`src/rtl/proc_core_gen_pkg.sv`:
```
// Shared opcode/state encodings and instruction field widths for the accumulator core.
package proc_core_gen_pkg;

    localparam int unsigned OpBits  = 4;
    localparam int unsigned RegBits = 4;

    typedef enum logic [OpBits-1:0] {
        OpNop  = 4'h0,
        OpLdi  = 4'h1,
        OpLd   = 4'h2,
        OpSt   = 4'h3,
        OpMovr = 4'h4,
        OpMova = 4'h5,
        OpAdd  = 4'h6,
        OpSub  = 4'h7,
        OpMul  = 4'h8,
        OpIncr = 4'h9,
        OpJz   = 4'hA,
        OpJmp  = 4'hB,
        OpCmp  = 4'hC,
        OpLdr  = 4'hD,
        OpStr  = 4'hE,
        OpHalt = 4'hF
    } opcode_e;

    typedef enum logic [1:0] {
        StFetch  = 2'd0,
        StExec   = 2'd1,
        StMem    = 2'd2,
        StHalted = 2'd3
    } state_e;

endpackage

```
`src/rtl/proc_core_gen_regfile.sv`:
```
// General register file: one shared read/write index, write or increment-in-place.
module proc_core_gen_regfile
    import proc_core_gen_pkg::*;
#(
    parameter int unsigned WIDTH = 8,
    parameter int unsigned NREG  = 8
) (
    input  logic               clk,
    input  logic               rst,
    input  logic [RegBits-1:0] addr,
    output logic [WIDTH-1:0]   rdata,
    input  logic               we,
    input  logic               inc,
    input  logic [WIDTH-1:0]   wdata
);

    logic [WIDTH-1:0] regs_q [NREG];

    // Indices at or above NREG match no entry: reads give 0, writes vanish.
    always_comb begin
        rdata = '0;
        for (int i = 0; i < int'(NREG); i++) begin
            if (addr == RegBits'(i)) rdata = regs_q[i];
        end
    end

    always_ff @(posedge clk or posedge rst) begin
        if (rst) begin
            for (int i = 0; i < int'(NREG); i++) regs_q[i] <= '0;
        end else begin
            for (int i = 0; i < int'(NREG); i++) begin
                if (addr == RegBits'(i)) begin
                    if (we) begin
                        regs_q[i] <= wdata;
                    end else if (inc) begin
                        regs_q[i] <= regs_q[i] + WIDTH'(1);
                    end
                end
            end
        end
    end

endmodule

```
`src/rtl/proc_core_gen.sv`:
```
// Multicycle accumulator core with req/ack instruction fetch and data access.
module proc_core_gen
    import proc_core_gen_pkg::*;
#(
    parameter int unsigned WIDTH = 8,
    parameter int unsigned AW    = 8,
    parameter int unsigned NREG  = 8,
    parameter int unsigned IW    = AW + 8
) (
    input  logic             Clk,
    input  logic             Rst,
    output logic             irom_req,
    output logic [AW-1:0]    irom_addr,
    input  logic             irom_ack,
    input  logic [IW-1:0]    irom_data,
    output logic             dram_req,
    output logic             dram_we,
    output logic [AW-1:0]    dram_addr,
    output logic [WIDTH-1:0] dram_wdata,
    input  logic             dram_ack,
    input  logic [WIDTH-1:0] dram_rdata,
    output logic             halted,
    output logic             zflag
);

    state_e             state_q, state_d;
    logic [AW-1:0]      pc_q, pc_d, maddr_q, maddr_d;
    logic [WIDTH-1:0]   ac_q, ac_d, alu_res;
    logic [IW-1:0]      ir_q, ir_d;
    logic               z_q, z_d, mwe_q, mwe_d;
    logic               rf_we, rf_inc;
    logic [WIDTH-1:0]   rf_rdata;
    opcode_e            op;
    logic [RegBits-1:0] rsel;
    logic [AW-1:0]      imm;

    assign op   = opcode_e'(ir_q[IW-1 -: OpBits]);
    assign rsel = ir_q[IW-OpBits-1 -: RegBits];
    assign imm  = ir_q[AW-1:0];

    proc_core_gen_regfile #(
        .WIDTH (WIDTH),
        .NREG  (NREG)
    ) u_regfile (
        .clk   (Clk),
        .rst   (Rst),
        .addr  (rsel),
        .rdata (rf_rdata),
        .we    (rf_we),
        .inc   (rf_inc),
        .wdata (ac_q)
    );

    always_ff @(posedge Clk or posedge Rst) begin
        if (Rst) begin
            state_q <= StFetch;
            pc_q    <= '0;
            ac_q    <= '0;
            z_q     <= 1'b0;
            ir_q    <= '0;
            maddr_q <= '0;
            mwe_q   <= 1'b0;
        end else begin
            state_q <= state_d;
            pc_q    <= pc_d;
            ac_q    <= ac_d;
            z_q     <= z_d;
            ir_q    <= ir_d;
            maddr_q <= maddr_d;
            mwe_q   <= mwe_d;
        end
    end

    always_comb begin
        state_d = state_q;
        pc_d    = pc_q;
        ac_d    = ac_q;
        z_d     = z_q;
        ir_d    = ir_q;
        maddr_d = maddr_q;
        mwe_d   = mwe_q;
        rf_we   = 1'b0;
        rf_inc  = 1'b0;
        alu_res = '0;
        unique case (state_q)
            StFetch: begin
                if (irom_ack) begin
                    ir_d    = irom_data;
                    pc_d    = pc_q + AW'(1);
                    state_d = StExec;
                end
            end
            StExec: begin
                state_d = StFetch;
                case (op)
                    OpLdi: ac_d = WIDTH'(imm);
                    OpLd, OpSt: begin
                        maddr_d = imm;
                        mwe_d   = (op == OpSt);
                        state_d = StMem;
                    end
                    OpLdr, OpStr: begin
                        maddr_d = AW'(rf_rdata);
                        mwe_d   = (op == OpStr);
                        state_d = StMem;
                    end
                    OpMovr: rf_we = 1'b1;
                    OpMova: ac_d = rf_rdata;
                    OpAdd, OpSub, OpMul: begin
                        if (op == OpAdd)      alu_res = ac_q + rf_rdata;
                        else if (op == OpSub) alu_res = ac_q - rf_rdata;
                        else                  alu_res = ac_q * rf_rdata;
                        ac_d = alu_res;
                        z_d  = (alu_res == '0);
                    end
                    OpIncr: rf_inc = 1'b1;
                    OpJz:   if (z_q) pc_d = imm;
                    OpJmp:  pc_d = imm;
                    OpCmp:  z_d = (ac_q == rf_rdata);
                    OpHalt: state_d = StHalted;
                    default: ;
                endcase
            end
            StMem: begin
                if (dram_ack) begin
                    if (!mwe_q) ac_d = dram_rdata;
                    state_d = StFetch;
                end
            end
            StHalted: ;
            default: state_d = StFetch;
        endcase
    end

    // Request is held low while reset is asserted so it rises only once reset releases.
    assign irom_req   = (state_q == StFetch) && !Rst;
    assign irom_addr  = pc_q;
    assign dram_req   = (state_q == StMem);
    assign dram_we    = mwe_q;
    assign dram_addr  = maddr_q;
    assign dram_wdata = ac_q;
    assign halted     = (state_q == StHalted);
    assign zflag      = z_q;

endmodule

```
`config.mk`:
```
export PLATFORM = asap7
export DESIGN_NAME = proc_core_gen
export DESIGN_NICKNAME = d
export VERILOG_FILES = /design/src/rtl/proc_core_gen_pkg.sv /design/src/rtl/proc_core_gen_regfile.sv /design/src/rtl/proc_core_gen.sv
export SDC_FILE = /design/constraint.sdc
export NUM_CORES = 1
export LEC_CHECK = 0
export BUFFER_PORTS_ARGS = -buffer_cell BUFx4_ASAP7_75t_R
export CAP_MARGIN = 20
export CORE_MARGIN = 2
export CORE_UTILIZATION = 65
export CORNER = BC
export DETAILED_ROUTE_END_ITERATION = 12
export GPL_ROUTABILITY_DRIVEN = 0
export PLACE_DENSITY_LB_ADDON = 0.12
export SLEW_MARGIN = 10
export SYNTH_ARGS = -nofsm -noshare
export SYNTH_HDL_FRONTEND = slang
export SYNTH_SLANG_ARGS = --single-unit
```
`constraint.sdc`:
```
# times in ps, capacitances in fF
create_clock -name Clk -period 1030 [get_ports Clk]
set_input_delay 51.5 -clock Clk [delete_from_list [all_inputs] [get_ports Clk]]
set_output_delay 51.5 -clock Clk [all_outputs]
set_load 0.5 [all_outputs]
```
`asap7_excerpts/config.mk`:
```
# Excerpt of asap7/config.mk
# The design's config.mk overrides what is set with ?=.
export DONT_USE_CELLS          = *x1p*_ASAP7* *xp*_ASAP7*
export DONT_USE_CELLS          += SDF* ICG*
export IO_PLACER_H             ?= M4
export IO_PLACER_V             ?= M5
export MIN_ROUTING_LAYER       ?= M2
export MIN_CLK_ROUTING_LAYER   ?= M4
export MAX_ROUTING_LAYER       ?= M7
```
`asap7_excerpts/tech.lef`:
```
# Excerpt of asap7/lef/asap7_tech_1x_201209.lef
LAYER M1
  TYPE ROUTING ;
  DIRECTION VERTICAL ;
  PITCH 0.036 ;
  WIDTH 0.018 ;
END M1
LAYER M2
  TYPE ROUTING ;
  DIRECTION HORIZONTAL ;
  WIDTH 0.018 ;
  PITCH 0.045 0.036 ;
END M2
LAYER M3
  TYPE ROUTING ;
  DIRECTION VERTICAL ;
  PITCH 0.036 ;
  WIDTH 0.018 ;
END M3
LAYER M4
  TYPE ROUTING ;
  DIRECTION HORIZONTAL ;
  PITCH 0.048 ;
  WIDTH 0.024 ;
END M4
LAYER M5
  TYPE ROUTING ;
  DIRECTION VERTICAL ;
  PITCH 0.048 ;
  WIDTH 0.024 ;
END M5
LAYER M6
  TYPE ROUTING ;
  DIRECTION HORIZONTAL ;
  PITCH 0.064 ;
  WIDTH 0.032 ;
END M6
LAYER M7
  TYPE ROUTING ;
  DIRECTION VERTICAL ;
  PITCH 0.064 ;
  WIDTH 0.032 ;
  TYPE ROUTING ;
  DIRECTION VERTICAL ;
END M7
# Excerpt of asap7/lef/asap7sc7p5t_28_R_1x_220121a.lef
SITE asap7sc7p5t
  CLASS CORE ;
  SIZE 0.054 BY 0.270 ;
END asap7sc7p5t
```
`asap7_excerpts/setRC.tcl`:
```
# Excerpt of asap7/setRC.tcl
# kohm/um and fF/um, for estimates until the routed wires are extracted.
set_layer_rc -layer M2 -resistance 4.62311E-02 -capacitance 1.84542E-01
set_layer_rc -layer M3 -resistance 3.63251E-02 -capacitance 1.53955E-01
set_layer_rc -layer M4 -resistance 2.03083E-02 -capacitance 1.89434E-01
set_layer_rc -layer M5 -resistance 1.93005E-02 -capacitance 1.71593E-01
set_layer_rc -layer M6 -resistance 1.18619E-02 -capacitance 1.76146E-01
set_layer_rc -layer M7 -resistance 1.25311E-02 -capacitance 1.47030E-01
set_wire_rc -signal -resistance 3.23151E-02 -capacitance 1.73323E-01
set_wire_rc -clock -resistance 5.13971E-02 -capacitance 1.44549E-01
```
`asap7_excerpts/cells.lib`:
```
/* An excerpt, not the whole library; the values are those that the flow read. Cells: for some kinds
   of gate, the type with the most instances after synthesis of the first run. It also covers part
   of the worst setup path after layout of the first run. Delay tables are given for some arcs of
   that path. Of an arc's conditions, only those that set its delay on the path are kept. Further
   tables are examples, with their first few index points only. All files have the units and
   conditions of the first. Other cells, attributes and tables are omitted. */
/* asap7/lib/NLDM/asap7sc7p5t_AO_RVT_FF_nldm_211120.lib.gz */
library (asap7sc7p5t_AO_RVT_FF_nldm_211120) {
  delay_model : table_lookup;
  capacitive_load_unit (1,ff);
  leakage_power_unit : "1pW";
  time_unit : "1ps";
  voltage_unit : "1V";
  nom_temperature : 0;
  nom_voltage : 0.77;
  operating_conditions (PVT_0P77V_0C) {
    process : 1;
    temperature : 0;
    voltage : 0.77;
  }
  lu_table_template (delay_template_7x7_x1) {
    variable_1 : input_net_transition;
    variable_2 : total_output_net_capacitance;
  }
  cell (AO21x1_ASAP7_75t_R) {
    area : 0.08748;
    leakage_power () {
      value : 82.0151;
    }
    pin (Y) {
      direction : output;
      function : "(A1 * A2) + (B)";
    }
    pin (A1) {
      direction : input;
      capacitance : 0.620008;
    }
    pin (A2) {
      direction : input;
      capacitance : 0.634173;
    }
    pin (B) {
      direction : input;
      capacitance : 0.634463;
    }
  }
  cell (AO221x1_ASAP7_75t_R) {
    area : 0.1458;
    pin (Y) {
      direction : output;
      function : "(A1 * A2) + (B1 * B2) + (C)";
      timing () {
        related_pin : "C";
        timing_sense : positive_unate;
        timing_type : combinational;
        when : "(A1 * !A2 * B1 * !B2)";
        cell_fall (delay_template_7x7_x1) {
          index_1 ("5, 10, 20, 40, 80, 160, 320");
          index_2 ("0.72, 1.44, 2.88, 5.76, 11.52, 23.04, 46.08");
          values ( \
            "20.9785, 23.5442, 27.8095, 35.2134, 48.896, 75.6456, 128.899", \
            "22.1031, 24.6781, 28.9409, 36.3468, 50.0355, 76.7738, 130.036", \
            "24.3661, 26.9338, 31.2034, 38.6154, 52.3054, 79.046, 132.306", \
            "28.2095, 30.8302, 35.1951, 42.6487, 56.3436, 83.0767, 136.345", \
            "34.0068, 36.7538, 41.2167, 48.8218, 62.7163, 89.6263, 142.861", \
            "42.6049, 45.5528, 50.1804, 57.9306, 71.8951, 98.8605, 152.445", \
            "55.3827, 58.6774, 63.7571, 71.9128, 86.1203, 113.055, 166.373" \
          );
        }
      }
    }
    pin (A1) {
      direction : input;
      capacitance : 0.524398;
    }
    pin (A2) {
      direction : input;
      capacitance : 0.490212;
    }
    pin (B1) {
      direction : input;
      capacitance : 0.570435;
    }
    pin (B2) {
      direction : input;
      capacitance : 0.537586;
    }
    pin (C) {
      direction : input;
      capacitance : 0.534412;
    }
  }
}
/* asap7/lib/NLDM/asap7sc7p5t_INVBUF_RVT_FF_nldm_220122.lib.gz */
library (asap7sc7p5t_INVBUF_RVT_FF_nldm_211120) {
  cell (INVx1_ASAP7_75t_R) {
    area : 0.04374;
    leakage_power () {
      value : 32.6162;
    }
    pin (Y) {
      direction : output;
      function : "!A";
    }
    pin (A) {
      direction : input;
      capacitance : 0.683716;
    }
  }
}
/* asap7/lib/NLDM/asap7sc7p5t_OA_RVT_FF_nldm_211120.lib.gz */
library (asap7sc7p5t_OA_RVT_FF_nldm_211120) {
  cell (OA21x2_ASAP7_75t_R) {
    area : 0.10206;
    leakage_power () {
      value : 118.393;
    }
    pin (Y) {
      direction : output;
      function : "(A1 * B) + (A2 * B)";
    }
    pin (A1) {
      direction : input;
      capacitance : 0.618357;
    }
    pin (A2) {
      direction : input;
      capacitance : 0.64849;
    }
    pin (B) {
      direction : input;
      capacitance : 0.636321;
    }
  }
}
/* asap7/lib/NLDM/asap7sc7p5t_SIMPLE_RVT_FF_nldm_211120.lib.gz */
library (asap7sc7p5t_SIMPLE_RVT_FF_nldm_250407) {
  lu_table_template (delay_template_7x7) {
    variable_1 : input_net_transition;
    variable_2 : total_output_net_capacitance;
  }
  cell (XNOR2x1_ASAP7_75t_R) {
    area : 0.17496;
    pin (Y) {
      direction : output;
      function : "(A * B) + (!A * !B)";
      timing () {
        related_pin : "B";
        timing_sense : positive_unate;
        timing_type : combinational;
        when : "A";
        cell_fall (delay_template_7x7) {
          index_1 ("5, 10, 20, 40, 80, 160, 320");
          index_2 ("0.72, 1.44, 2.88, 5.76, 11.52, 23.04, 46.08");
          values ( \
            "12.7984, 14.541, 17.7088, 23.6464, 35.2547, 58.2376, 104.11", \
            "14.4769, 16.2106, 19.374, 25.3237, 36.9455, 59.9355, 105.808", \
            "17.4439, 19.1772, 22.3421, 28.3124, 39.9252, 62.9411, 108.824", \
            "21.6984, 23.4853, 26.6843, 32.6886, 44.311, 67.3414, 113.256", \
            "27.6138, 29.4802, 32.7527, 38.7506, 50.395, 73.4259, 119.31", \
            "35.854, 37.8868, 41.3263, 47.4095, 58.9865, 81.9792, 127.911", \
            "47.7367, 50.0179, 53.7534, 59.998, 71.5407, 94.4728, 140.307" \
          );
        }
      }
    }
    pin (A) {
      direction : input;
      capacitance : 1.68122;
    }
    pin (B) {
      direction : input;
      capacitance : 1.69924;
    }
  }
}
/* asap7/lib/NLDM/asap7sc7p5t_SEQ_RVT_FF_nldm_220123.lib */
library (asap7sc7p5t_SEQ_RVT_FF_nldm_220123) {
  power_lut_template (passive_power_template_7x1) {
    variable_1 : input_transition_time;
  }
  cell (DFFASRHQNx1_ASAP7_75t_R) {
    area : 0.37908;
    leakage_power () {
      value : 190.671;
    }
    pin (QN) {
      direction : output;
      function : "IQN";
    }
    pin (CLK) {
      direction : input;
      capacitance : 0.503152;
      internal_power () {
        when : "(!D * !RESETN * !SETN * !QN)";
        rise_power (passive_power_template_7x1) {
          index_1 ("5, 10");
          values ( \
            "0.3345, 0.32966" \
          );
        }
      }
    }
    pin (D) {
      direction : input;
      capacitance : 0.623429;
    }
    pin (RESETN) {
      direction : input;
      capacitance : 0.802909;
    }
    pin (SETN) {
      direction : input;
      capacitance : 1.16446;
    }
    ff (IQN,IQNN) {
      clear : "!SETN";
      clocked_on : "CLK";
      next_state : "!D";
      preset : "!RESETN";
    }
  }
}
```
# [The excerpt's cells in the synthesized netlist of the first run]
[synth_cells_by_type] cell_type="AO21x1" count=134 total_area_um2=11.722
[synth_cells_by_type] cell_type="INVx1" count=113 total_area_um2=4.943
[synth_cells_by_type] cell_type="DFFASRHQNx1" count=108 total_area_um2=40.941
[synth_cells_by_type] cell_type="OA21x2" count=83 total_area_um2=8.471
[synth_cells_by_type] cell_type="AO221x1" count=3 total_area_um2=0.437
[synth_cells_by_type] cell_type="XNOR2x1" count=1 total_area_um2=0.175
[synth_cells_by_type] cell_type="other types (43)" count=622 total_area_um2=68.264
[synth_cells_by_type] cell_type="total" count=1064 total_area_um2=134.952

# [Worst setup path after layout of the first run, arc by arc]
# Loads are pin plus wire capacitance. Wire resistance can move a delay away from a plain table lookup.
[layout_path_start] path_kind="register -> register" launch_clk_at_ps=51.3
[layout_path_arcs] cell_type="DFFASRHQNx1" pins="CLK -> QN" edges="rise -> rise" input_wire_delay_ps=0.0 in_slew_ps=26.8 load_cap_fF=28.84 cell_delay_ps=121.2
[layout_path_arcs] cell_type="NOR2x1" pins="A -> Y" edges="rise -> fall" input_wire_delay_ps=5.7 in_slew_ps=187.9 load_cap_fF=9.58 cell_delay_ps=69.1
[layout_path_arcs] cell_type="AND3x1" pins="C -> Y" edges="fall -> fall" input_wire_delay_ps=0.8 in_slew_ps=92.4 load_cap_fF=0.62 cell_delay_ps=26.4
[layout_path_arcs] cell_type="AO221x1" pins="C -> Y" edges="fall -> fall" input_wire_delay_ps=0.0 in_slew_ps=7.7 load_cap_fF=4.59 cell_delay_ps=32.7
[layout_path_arcs] cell_type="NOR2x2" pins="B -> Y" edges="fall -> rise" input_wire_delay_ps=0.3 in_slew_ps=28.6 load_cap_fF=6.01 cell_delay_ps=18.5
[layout_path_arcs] cell_type="INVx2" pins="A -> Y" edges="rise -> fall" input_wire_delay_ps=0.8 in_slew_ps=26.2 load_cap_fF=6.86 cell_delay_ps=16.6
[layout_path_arcs] cell_type="AND2x2" pins="B -> Y" edges="fall -> fall" input_wire_delay_ps=0.7 in_slew_ps=23.1 load_cap_fF=2.36 cell_delay_ps=20.9
[layout_path_arcs] cell_type="FAx1" pins="B -> SN" edges="fall -> rise" input_wire_delay_ps=0.2 in_slew_ps=11.6 load_cap_fF=4.52 cell_delay_ps=71.1
[layout_path_arcs] cell_type="XNOR2x2" pins="A -> Y" edges="rise -> fall" input_wire_delay_ps=0.5 in_slew_ps=95.6 load_cap_fF=2.44 cell_delay_ps=38.8
[layout_path_arcs] cell_type="FAx1" pins="B -> SN" edges="fall -> fall" input_wire_delay_ps=0.2 in_slew_ps=12.9 load_cap_fF=1.82 cell_delay_ps=41.9
[layout_path_arcs] cell_type="FAx1" pins="CI -> SN" edges="fall -> fall" input_wire_delay_ps=0.1 in_slew_ps=40.0 load_cap_fF=2.69 cell_delay_ps=61.2
[layout_path_arcs] cell_type="MAJx2" pins="B -> Y" edges="fall -> fall" input_wire_delay_ps=0.3 in_slew_ps=57.3 load_cap_fF=1.07 cell_delay_ps=32.7
[layout_path_arcs] cell_type="XNOR2x2" pins="B -> Y" edges="fall -> rise" input_wire_delay_ps=0.1 in_slew_ps=8.7 load_cap_fF=1.14 cell_delay_ps=20.9
[layout_path_arcs] cell_type="XNOR2x2" pins="B -> Y" edges="rise -> fall" input_wire_delay_ps=0.1 in_slew_ps=7.9 load_cap_fF=1.78 cell_delay_ps=25.8
[layout_path_arcs] cell_type="XNOR2x1" pins="B -> Y" edges="fall -> fall" input_wire_delay_ps=0.1 in_slew_ps=9.5 load_cap_fF=2.24 cell_delay_ps=17.7
[layout_path_arcs] cell_type="OR3x1" pins="C -> Y" edges="fall -> fall" input_wire_delay_ps=0.1 in_slew_ps=15.3 load_cap_fF=2.19 cell_delay_ps=26.2
[layout_path_arcs] cell_type="AO21x1" pins="A1 -> Y" edges="fall -> fall" input_wire_delay_ps=0.1 in_slew_ps=16.3 load_cap_fF=0.69 cell_delay_ps=17.5
[layout_path_arcs] cell_type="AO21x1" pins="A1 -> Y" edges="fall -> fall" input_wire_delay_ps=0.0 in_slew_ps=7.1 load_cap_fF=1.36 cell_delay_ps=16.8
[layout_path_arcs] cell_type="AO21x1" pins="A1 -> Y" edges="fall -> fall" input_wire_delay_ps=0.0 in_slew_ps=11.9 load_cap_fF=0.98 cell_delay_ps=17.0
[layout_path_arcs] cell_type="AOI221x1" pins="A2 -> Y" edges="fall -> rise" input_wire_delay_ps=0.1 in_slew_ps=9.3 load_cap_fF=0.75 cell_delay_ps=11.7
[layout_path_end] arrival_time_ps=766.4 required_ps=1069.7 path_slack_ps=303.3

==> results of run 1 <==
## routing by layer
layer	part of all wire, %	vias to the layer above	global-route usage [%]
M1	-	3810	-
M2	31	5857	24.8
M3	54	999	26.0
M4	12	107	1.84
M5	3.0	0	2.84
M6	0	0	0
M7	0	-	0
## through the flow
stage                     power, uW  util (%)
after global routing            256      72.6
final                           249      72.6
after detailed placement        154      71.4
after floorplan                 148         -
after CTS                       248      72.6
after global placement          154      71.4
## synthesized netlist by cell type, drive strengths merged, types with 12 or more instances
master,instances,area [um2]
AO21,134,11.7
INV,119,5.32
DFFASRHQN,108,40.9
OA21,83,8.47
OR3,70,6.12
BUF,63,5.23
NAND2,58,5.19
AND3,53,4.64
NOR2,47,4.23
AOI21,40,4.67
AND2,39,3.53
OR2,33,2.89
XNOR2,29,4.67
AO32,28,3.27
OAI21,24,2.80
FA,20,4.08
OA211,18,2.10
OAI22,12,1.75
## layout make-up
cell class | count | area, um2 | share of cell area, %
Tap cell | 104 | 3.03 | 2.08
Tie cell | 108 | 4.72 | 3.24
Timing Repair Buffer | 59 | 5.98 | 4.10
Inverter | 119 | 5.34 | 3.66
Clock inverter | 6 | 1.31 | 0.899
Clock buffer | 10 | 1.15 | 0.790
Multi-Input combinational cell | 773 | 83.4 | 57.2
Sequential cell | 108 | 40.9 | 28.1
## power groups by stage
stage	clock [uW]	sequential, uW	combinational [uW]
finish	96.9	102	49.6
global route	102	102	51.4
CTS	97.1	102	48.9
detailed placement	0	105	48.8
global placement	0	105	48.5
floorplan	0	101	47.4
## state kept, by name, indices dropped and copies added (netlist names)
| signal | cells |
|---|---|
| u_regfile.regs_q | 64 |
| dram_wdata | 8 |
| dram_addr | 8 |
| zflag | 1 |
| dram_we | 1 |
| state_q | 2 |
| irom_addr | 8 |
| ir_q | 16 |
## worst min path at each step
stage | end | slack, ps | cells past startpoint
floorplan | irom_addr[3] | 39 | 1
global placement | irom_addr[3] | 41 | 1
global route | ir_q[2] | 12 | 2
CTS | ir_q[2] | 14 | 2
detailed placement | irom_addr[3] | 41 | 1
finish | ir_q[2] | 16 | 2
## cell families (layout without fill, tap and decap cells)
group / Yosys count / after routing / share of synthesized area (%)
XOR/XNOR: 34 / 34 / 4.05
flip-flops: 108 / 108 / 30.3
adder cells (fa/ha/maj): 25 / 25 / 3.51
AND/OR/NAND/NOR: 327 / 327 / 22.3
AO/OA/AOI/OAI: 387 / 387 / 31.9
buffers and inverters: 182 / 194 / 7.82
other: 1 / 108 / 0.0324
==> summary.md, run 1 <==
| Metric | Value |
|---|---|
| Seq/Total Area, Yosys | between 30 and 40% |
| Gr ovfl total | 0 |
| Crit-path max cell delay | 121 ps |
| Post-DP HPWL | 2.51 mm |
| Residual DRC | 0 |
| Port bufs | 56 |
| Number of global-route vias before repair | 9,479 |
| Site Rows | between 50 and 60 |
| Vias per inst | 8.37 |
| Worst hold path class | input pin to flop |
| Hold wc startpoint | irom_data[2] |
| Largest net degree at the start of global routing | 57 |
| Leakage | 0.0860 uW |
| Crit path kind | flop to flop |
| CTS Hold Bufs | 0 |
| WHS | 15.6 ps |
| Clock insertion delay at the later pin of the skew report | between 50 and 60 ps |
| Sequential Power Share | 41.1% |
| Worst setup SP type | flop |
| P&R area growth vs syn | 8.10% |
| Core area | ~200 um2 |
| Gate Count Post-Synth | 1,064 |
| Final Hold Fails | 0 |
| Sw Ratio | about two fifths |
| Place WS | 319 ps |
| Mapped Area | 135 um2 |
| Final setup vio count | 0 |
| Commonest non-fill, non-tap cells in the layout | 134 x AO21x1, 112 x INVx1, 108 x DFFASRHQNx1, 108 x TIEHIx1, 83 x OA21x2 |
| Syn_area_per_cell | about 0.13 um2 |
| ANT nets after route | 0 |
| Final Max Tran Viols | 0 |
| WL M4 | 388 um |
| DR WL M3 | roughly 1.8 mm |
| Levels on crit path | 19 |
| Crit-path max FO | 32 |
| Register-to-Register Path Depth | 19 |
| Die width | 18.4 um |
| Clock slew at reported path FFs | 27 ps |
| Logic pwr share | 19.9% |
| Switching power | 96.4 uW |
| Final wirelength | roughly 3.3 mm |
| Worst clock skew | 5.68 ps |
| Vias | 10,800 |
| Area after DPL | 143 um2 |
| Reg-to-reg critical path startpoint | ir_q[8] |
| Die Y | 18.4 um |
| Setup TNS | 0 ps |
| CP Data Required Time | 1070 ps |
| Crit end category | flop |
| 1st-iter DRT viols | 315 |
| Global-route wire length before repair | 5.12 mm |
| RSZ-0062 raised after global routing | no |
| Data arrival time of the critical path | 766 ps |
| Worst-Margin Slew | 217 ps |
| Post-layout nets | 1,226 |
| Fmax | 1380 MHz |
| Yosys cell types | a little under 50 |
| M2 Wirelength | 1.04 mm |
| Power share of the clock group | 39.0% |
| Total setup buffers inserted after CTS | 0 |
| Ant. Diodes | 0 |
| Drt first pass iters | 7 |
| Final min period | around 730 ps |
| Cts bufs inserted | 9 |
| CP Cell Sequence | NOR2x1 > AND3x1 > AO221x1 > NOR2x2 > INVx2 > AND2x2 > FAx1 > XNOR2x2 > FAx1 > FAx1 > MAJx2 > XNOR2x2 > XNOR2x2 > XNOR2x1 > OR3x1 > AO21x1 > AO21x1 > AO21x1 > AOI221x1 |
| Bufs and invs on worst path | 1 |
| Flop2flop setup slack | 303 ps |
| Crit-path slowest cell | DFFASRHQNx1 |
| Max clock buf depth | 2 |
| # Max-Cap Violations | 0 |
| Die area | 339 um2 |
| Setup ws final | 303 ps |
| GRT Total Usage | a little under an eighth |
| Crit path to | dram_wdata[7] |
| FILL cells | 1,090 |
| CTS H-Tree Depth | 3 |
| Reg-to-Reg End | dram_wdata[7] |
| Root buf cell | BUFx4 |
| Async SR Flop Fraction | 100% |
| Fin crit share | 70.6% |
| PD cells | 1710 nW/um2 |
| I/O Pins | 57 |
| Routed length per instance | ~2.6 um |
| Critical path startpoint | ir_q[8] |
| Fin cells | 1,287 |
| Delay-heaviest family, CP | adder cells |
| Share of cells above drive strength 1 | between 20 and 30% |
| Status | finished clean |
| Max-slew headroom | 32.2% |
| Synth Register Bits | 108 |
| Int Pwr | 152 uW |
| CTS tree | done |
| DP Cell Count | 1,271 |
| Post_cts resized | 0 |
| IR drop worst, VDD | about 1.1 mV |
| YS warnings | 1 |
| Synth Flop Type | DFFASRHQNx1 |
| CTS Sinks | 108 |
| Starting Density | 67.2% |
| Commonest non-fill, non-tap cell in the layout | AO21x1 |
| Fin area | ~150 um2 |
Note: power is estimated with default switching activity, not from simulation.
==> run 2: changes to the inputs <==
ABC_AREA = 1   (was unset)
CORE_UTILIZATION = 57   (was 65)
clock period = 620 ps   (was 1030 ps; I/O delays follow)
==> run 2 against run 1 <==
The flow now finishes with violations (negative hold slack). Worst hold slack got worse by 17 ps. Die area increased by 15%. Routed wire length decreased by 3.5%. Count of clock-buffer cells in the layout decreased by 1. Total power increased to 5.6 times the previous value. Sequential share of layout area decreased by 1.9 points. Clock power increased by 69%. Global-route usage decreased by 1.6 points. Critical path depth increased by 9. Clock skew about the same. Core utilization decreased by 7.6 points. Synthesized area increased by 4.3%.
==> summary.md, run 2 <==
| Metric | Value |
|---|---|
| Status | finished, violations left |
| Failing checks | negative hold slack |
| Number of global-route vias before repair | slightly above 9,000 |
| Syn_area_per_cell | 0.123 um2 |
| Final wirelength | 3.21 mm |
| Synth cell count leaders | 171 x INVx1, 168 x NOR2x1, 110 x AO21x1, 108 x DFFASRHQNx1, 80 x OA21x2 |
| Core area | 241 um2 |
| Seq/Total Area, Yosys | 29.1% |
| Crit path to | zflag |
| Vias per inst | 7.21 |
| Vias | 10,300 |
| Final Max Tran Viols | 0 |
| Critical path startpoint | ir_q[10] |
| Synth top area share | between 20% and 30% |
| Routed length per instance | 2.24 um |
| Largest net degree at the start of global routing | 57 |
| I/O Pins | 57 |
| Crit-path slowest cell | DFFASRHQNx1 |
| Commonest non-fill, non-tap cells in the layout | 170 x INVx1, 168 x NOR2x1, 110 x AO21x1, 108 x DFFASRHQNx1, 108 x TIEHIx1 |
| WHS | -1.46 ps |
| Site Rows | 57 |
| Clock insertion delay at the later pin of the skew report | 54 ps |
| Sequential Power Share | 27.9% |
| Leakage | around 0.09 uW |
| Starting Density | 58.4% |
| Largest regs | u_regfile.regs_q: 64 flops, ir_q: 16 flops |
| Data arrival time of the critical path | 644 ps |
| Final setup vio count | 0 |
| Register-to-Register Path Depth | 28 |
| Reg-to-Reg End | zflag |
| Number of flip-flops under the largest register name | between 60 and 70 |
| Cts bufs inserted | 9 |
| Worst-Margin Slew | 214 ps |
| Die Y | 19.7 um |
| ANT nets after route | 0 |
| Logic pwr share | 60.4% |
| PD cells | 8940 nW/um2 |
| Fin crit share | 97.4% |
| Yosys cell types | 41 |
| Sw Ratio | 49.9% |
| Setup TNS | 0 ps |
| Fmax | 1660 MHz |
| Final min period | 604 ps |
| Clock slew at reported path FFs | approximately 27 ps |
| Reg-to-reg critical path startpoint | ir_q[10] |
| Residual DRC | 0 |
| Crit-path max cell delay | around 60 ps |
| Post-DP HPWL | roughly 2.5 mm |
| Root buf cell | BUFx4 |
| P&R area growth vs syn | 11.3% |
| Place WS | -0.163 ps |
| Synth Flop Type | DFFASRHQNx1 |
| GRT Total Usage | 9.88% |
| Port bufs | 56 |
| Commonest non-fill, non-tap cell in the layout | INVx1 |
| Flop2flop setup slack | about 16 ps |
| Die area | between 300 and 400 um2 |
| Crit end category | flop |
| Worst setup SP type | flop |
| Die width | 19.7 um |
| Top cells by area, synth | DFFASRHQNx1 29%, NOR2x1 10%, AO21x1 6.8%, OA21x2 5.8%, INVx1 5.3% |
| Worst clock skew | 5.65 ps |
| Share of cells above drive strength 1 | around 28% |
| DP Cell Count | roughly 1,400 |
| YS warnings | 1 |
| Post_cts resized | 0 |
| Final Hold Fails | 1 |
| Drt first pass iters | 4 |
| IR drop worst, VDD | roughly 4.8 mV |
| Power share of the clock group | about an eighth |
| Crit-path max FO | 8 |
| Max clock buf depth | 2 |
| Global-route wire length before repair | ~5 mm |
| Fin area | 157 um2 |
| # Max-Cap Violations | 0 |
| Max-slew headroom | about 33% |
| Synth Register Bits | around 110 |
| 1st-iter DRT viols | roughly 270 |
| Post-layout nets | 1,361 |
| Largest reg by FF count | u_regfile.regs_q |
| Switching power | 699 uW |
| Int Pwr | 702 uW |
| Gate Count Post-Synth | 1,147 |
| CTS H-Tree Depth | 3 |
| Area after DPL | between 150 and 200 um2 |
| Gr ovfl total | 0 |
| Finished Core Util | roughly 65% |
| CP Data Required Time | 660 ps |
| Worst hold path class | input pin to asynchronous set/reset pin |
| Post-synth top area cell | DFFASRHQNx1 |
| Fin cells | roughly 1,400 |
| CTS tree | done |
| Ant. Diodes | 0 |
| Crit path kind | flop to flop |
| Async SR Flop Fraction | 100% |
| Top-count cell post-synth | INVx1 |
| CTS Sinks | 108 |
| Setup ws final | roughly 16 ps |
| Mapped Area | between 100 and 150 um2 |
run 2: cell count changes in the layout (fill, tap and decap cells not counted), moves of 22 or more:
cell     delta
BUFx2      +22
AO21x1     -24
INVx1      +58
OR3x1      -60
AND3x1     -22
NOR2x1    +123
XOR2x2     +22
OAI21x1    +25
OR2x2      -30
AO32x1     -25
run 2: area by class of cell:
type | count | area (um2)
clock buffers | 9 | 0.919
clock inverters | 7 | 1.95
fillers | 1428 | 84.2
inverters | 181 | 8.15
multi-input cells | 811 | 87.9
flip-flops and latches | 108 | 40.9
well taps | 114 | 3.32
tie cells | 108 | 4.72
repair buffers | 94 | 8.84
run 2: power by group through the flow:
stage | Combinational, uW | Clock [uW] | Sequential [uW]
3_5_place_dp | 826 | 0 | 402
4_1_cts | 831 | 166 | 396
3_3_place_gp | 820 | 0 | 402
2_1_floorplan | 748 | 0 | 353
5_1_grt | 883 | 173 | 395
6_report | 847 | 164 | 390
run 2: how the worst min path moves through the flow:
| stage | startpoint | end | slack, ps | cells after the start |
|---|---|---|---|---|
| 4_1_cts | irom_data[5] | ir_q[5] | 2 | 3 |
| 6_report | Rst | u_regfile.regs_q[23] | -1 | 3 |
| 2_1_floorplan | irom_data[13] | ir_q[13] | 34 | 1 |
| 3_3_place_gp | dram_addr[2] | dram_addr[2] | 38 | 1 |
| 3_5_place_dp | dram_addr[6] | dram_addr[6] | 38 | 1 |
| 5_1_grt | irom_data[2] | ir_q[2] | 0.1 | 3 |
run 2: stage by stage:
step	hold slack [ps]	power, uW
6_report	-1.46	1400
5_1_grt	0.129	1450
4_1_cts	1.51	1390
3_5_place_dp	38.3	1230
3_3_place_gp	38.0	1220
2_1_floorplan	33.9	1100
run 2: what timing repair did:
action                     in CTS  in global routing
hold endpoints to repair       20                  2
setup endpoints to repair       1                  2
hold buffers                   20                  2
setup buffers                   1                  4
pin swaps                       1                  1
run 2: routing by layer:
metal / global-route usage, % / part of all wire (%) / wire, um / vias up
M7: 0 / 0 / 0 / -
M3: 22.0 / 54 / 1720 / 578
M2: 22.2 / 35 / 1140 / 5780
M4: 1.70 / 9.0 / 288 / 59
M1: - / - / - / 3905
M5: 1.59 / 1.8 / 57 / 0
M6: 0 / 0 / 0 / 0
run 2: cells by family after synthesis:
| family | Yosys count | share of synthesized area [%] |
|---|---|---|
| and+or+nand+nor | 408 | 28.4 |
| AOI/OAI and AO/OA | 342 | 26.4 |
| buffers and inverters | 227 | 8.45 |
| DFF | 108 | 29.1 |
| xor gates and xnor gates | 39 | 4.49 |
| adders and majority gates | 22 | 3.09 |
| other | 1 | 0.0311 |
run 2: worst max-delay path, delay by kind of cell (launching register included):
kind | cells | cell delay [ps]
flops | 1 | 60
fa+ha+maj | 3 | 118
buf+inv | 6 | 94
xor+xnor | 3 | 67
compound gates | 5 | 68
simple gates | 11 | 174
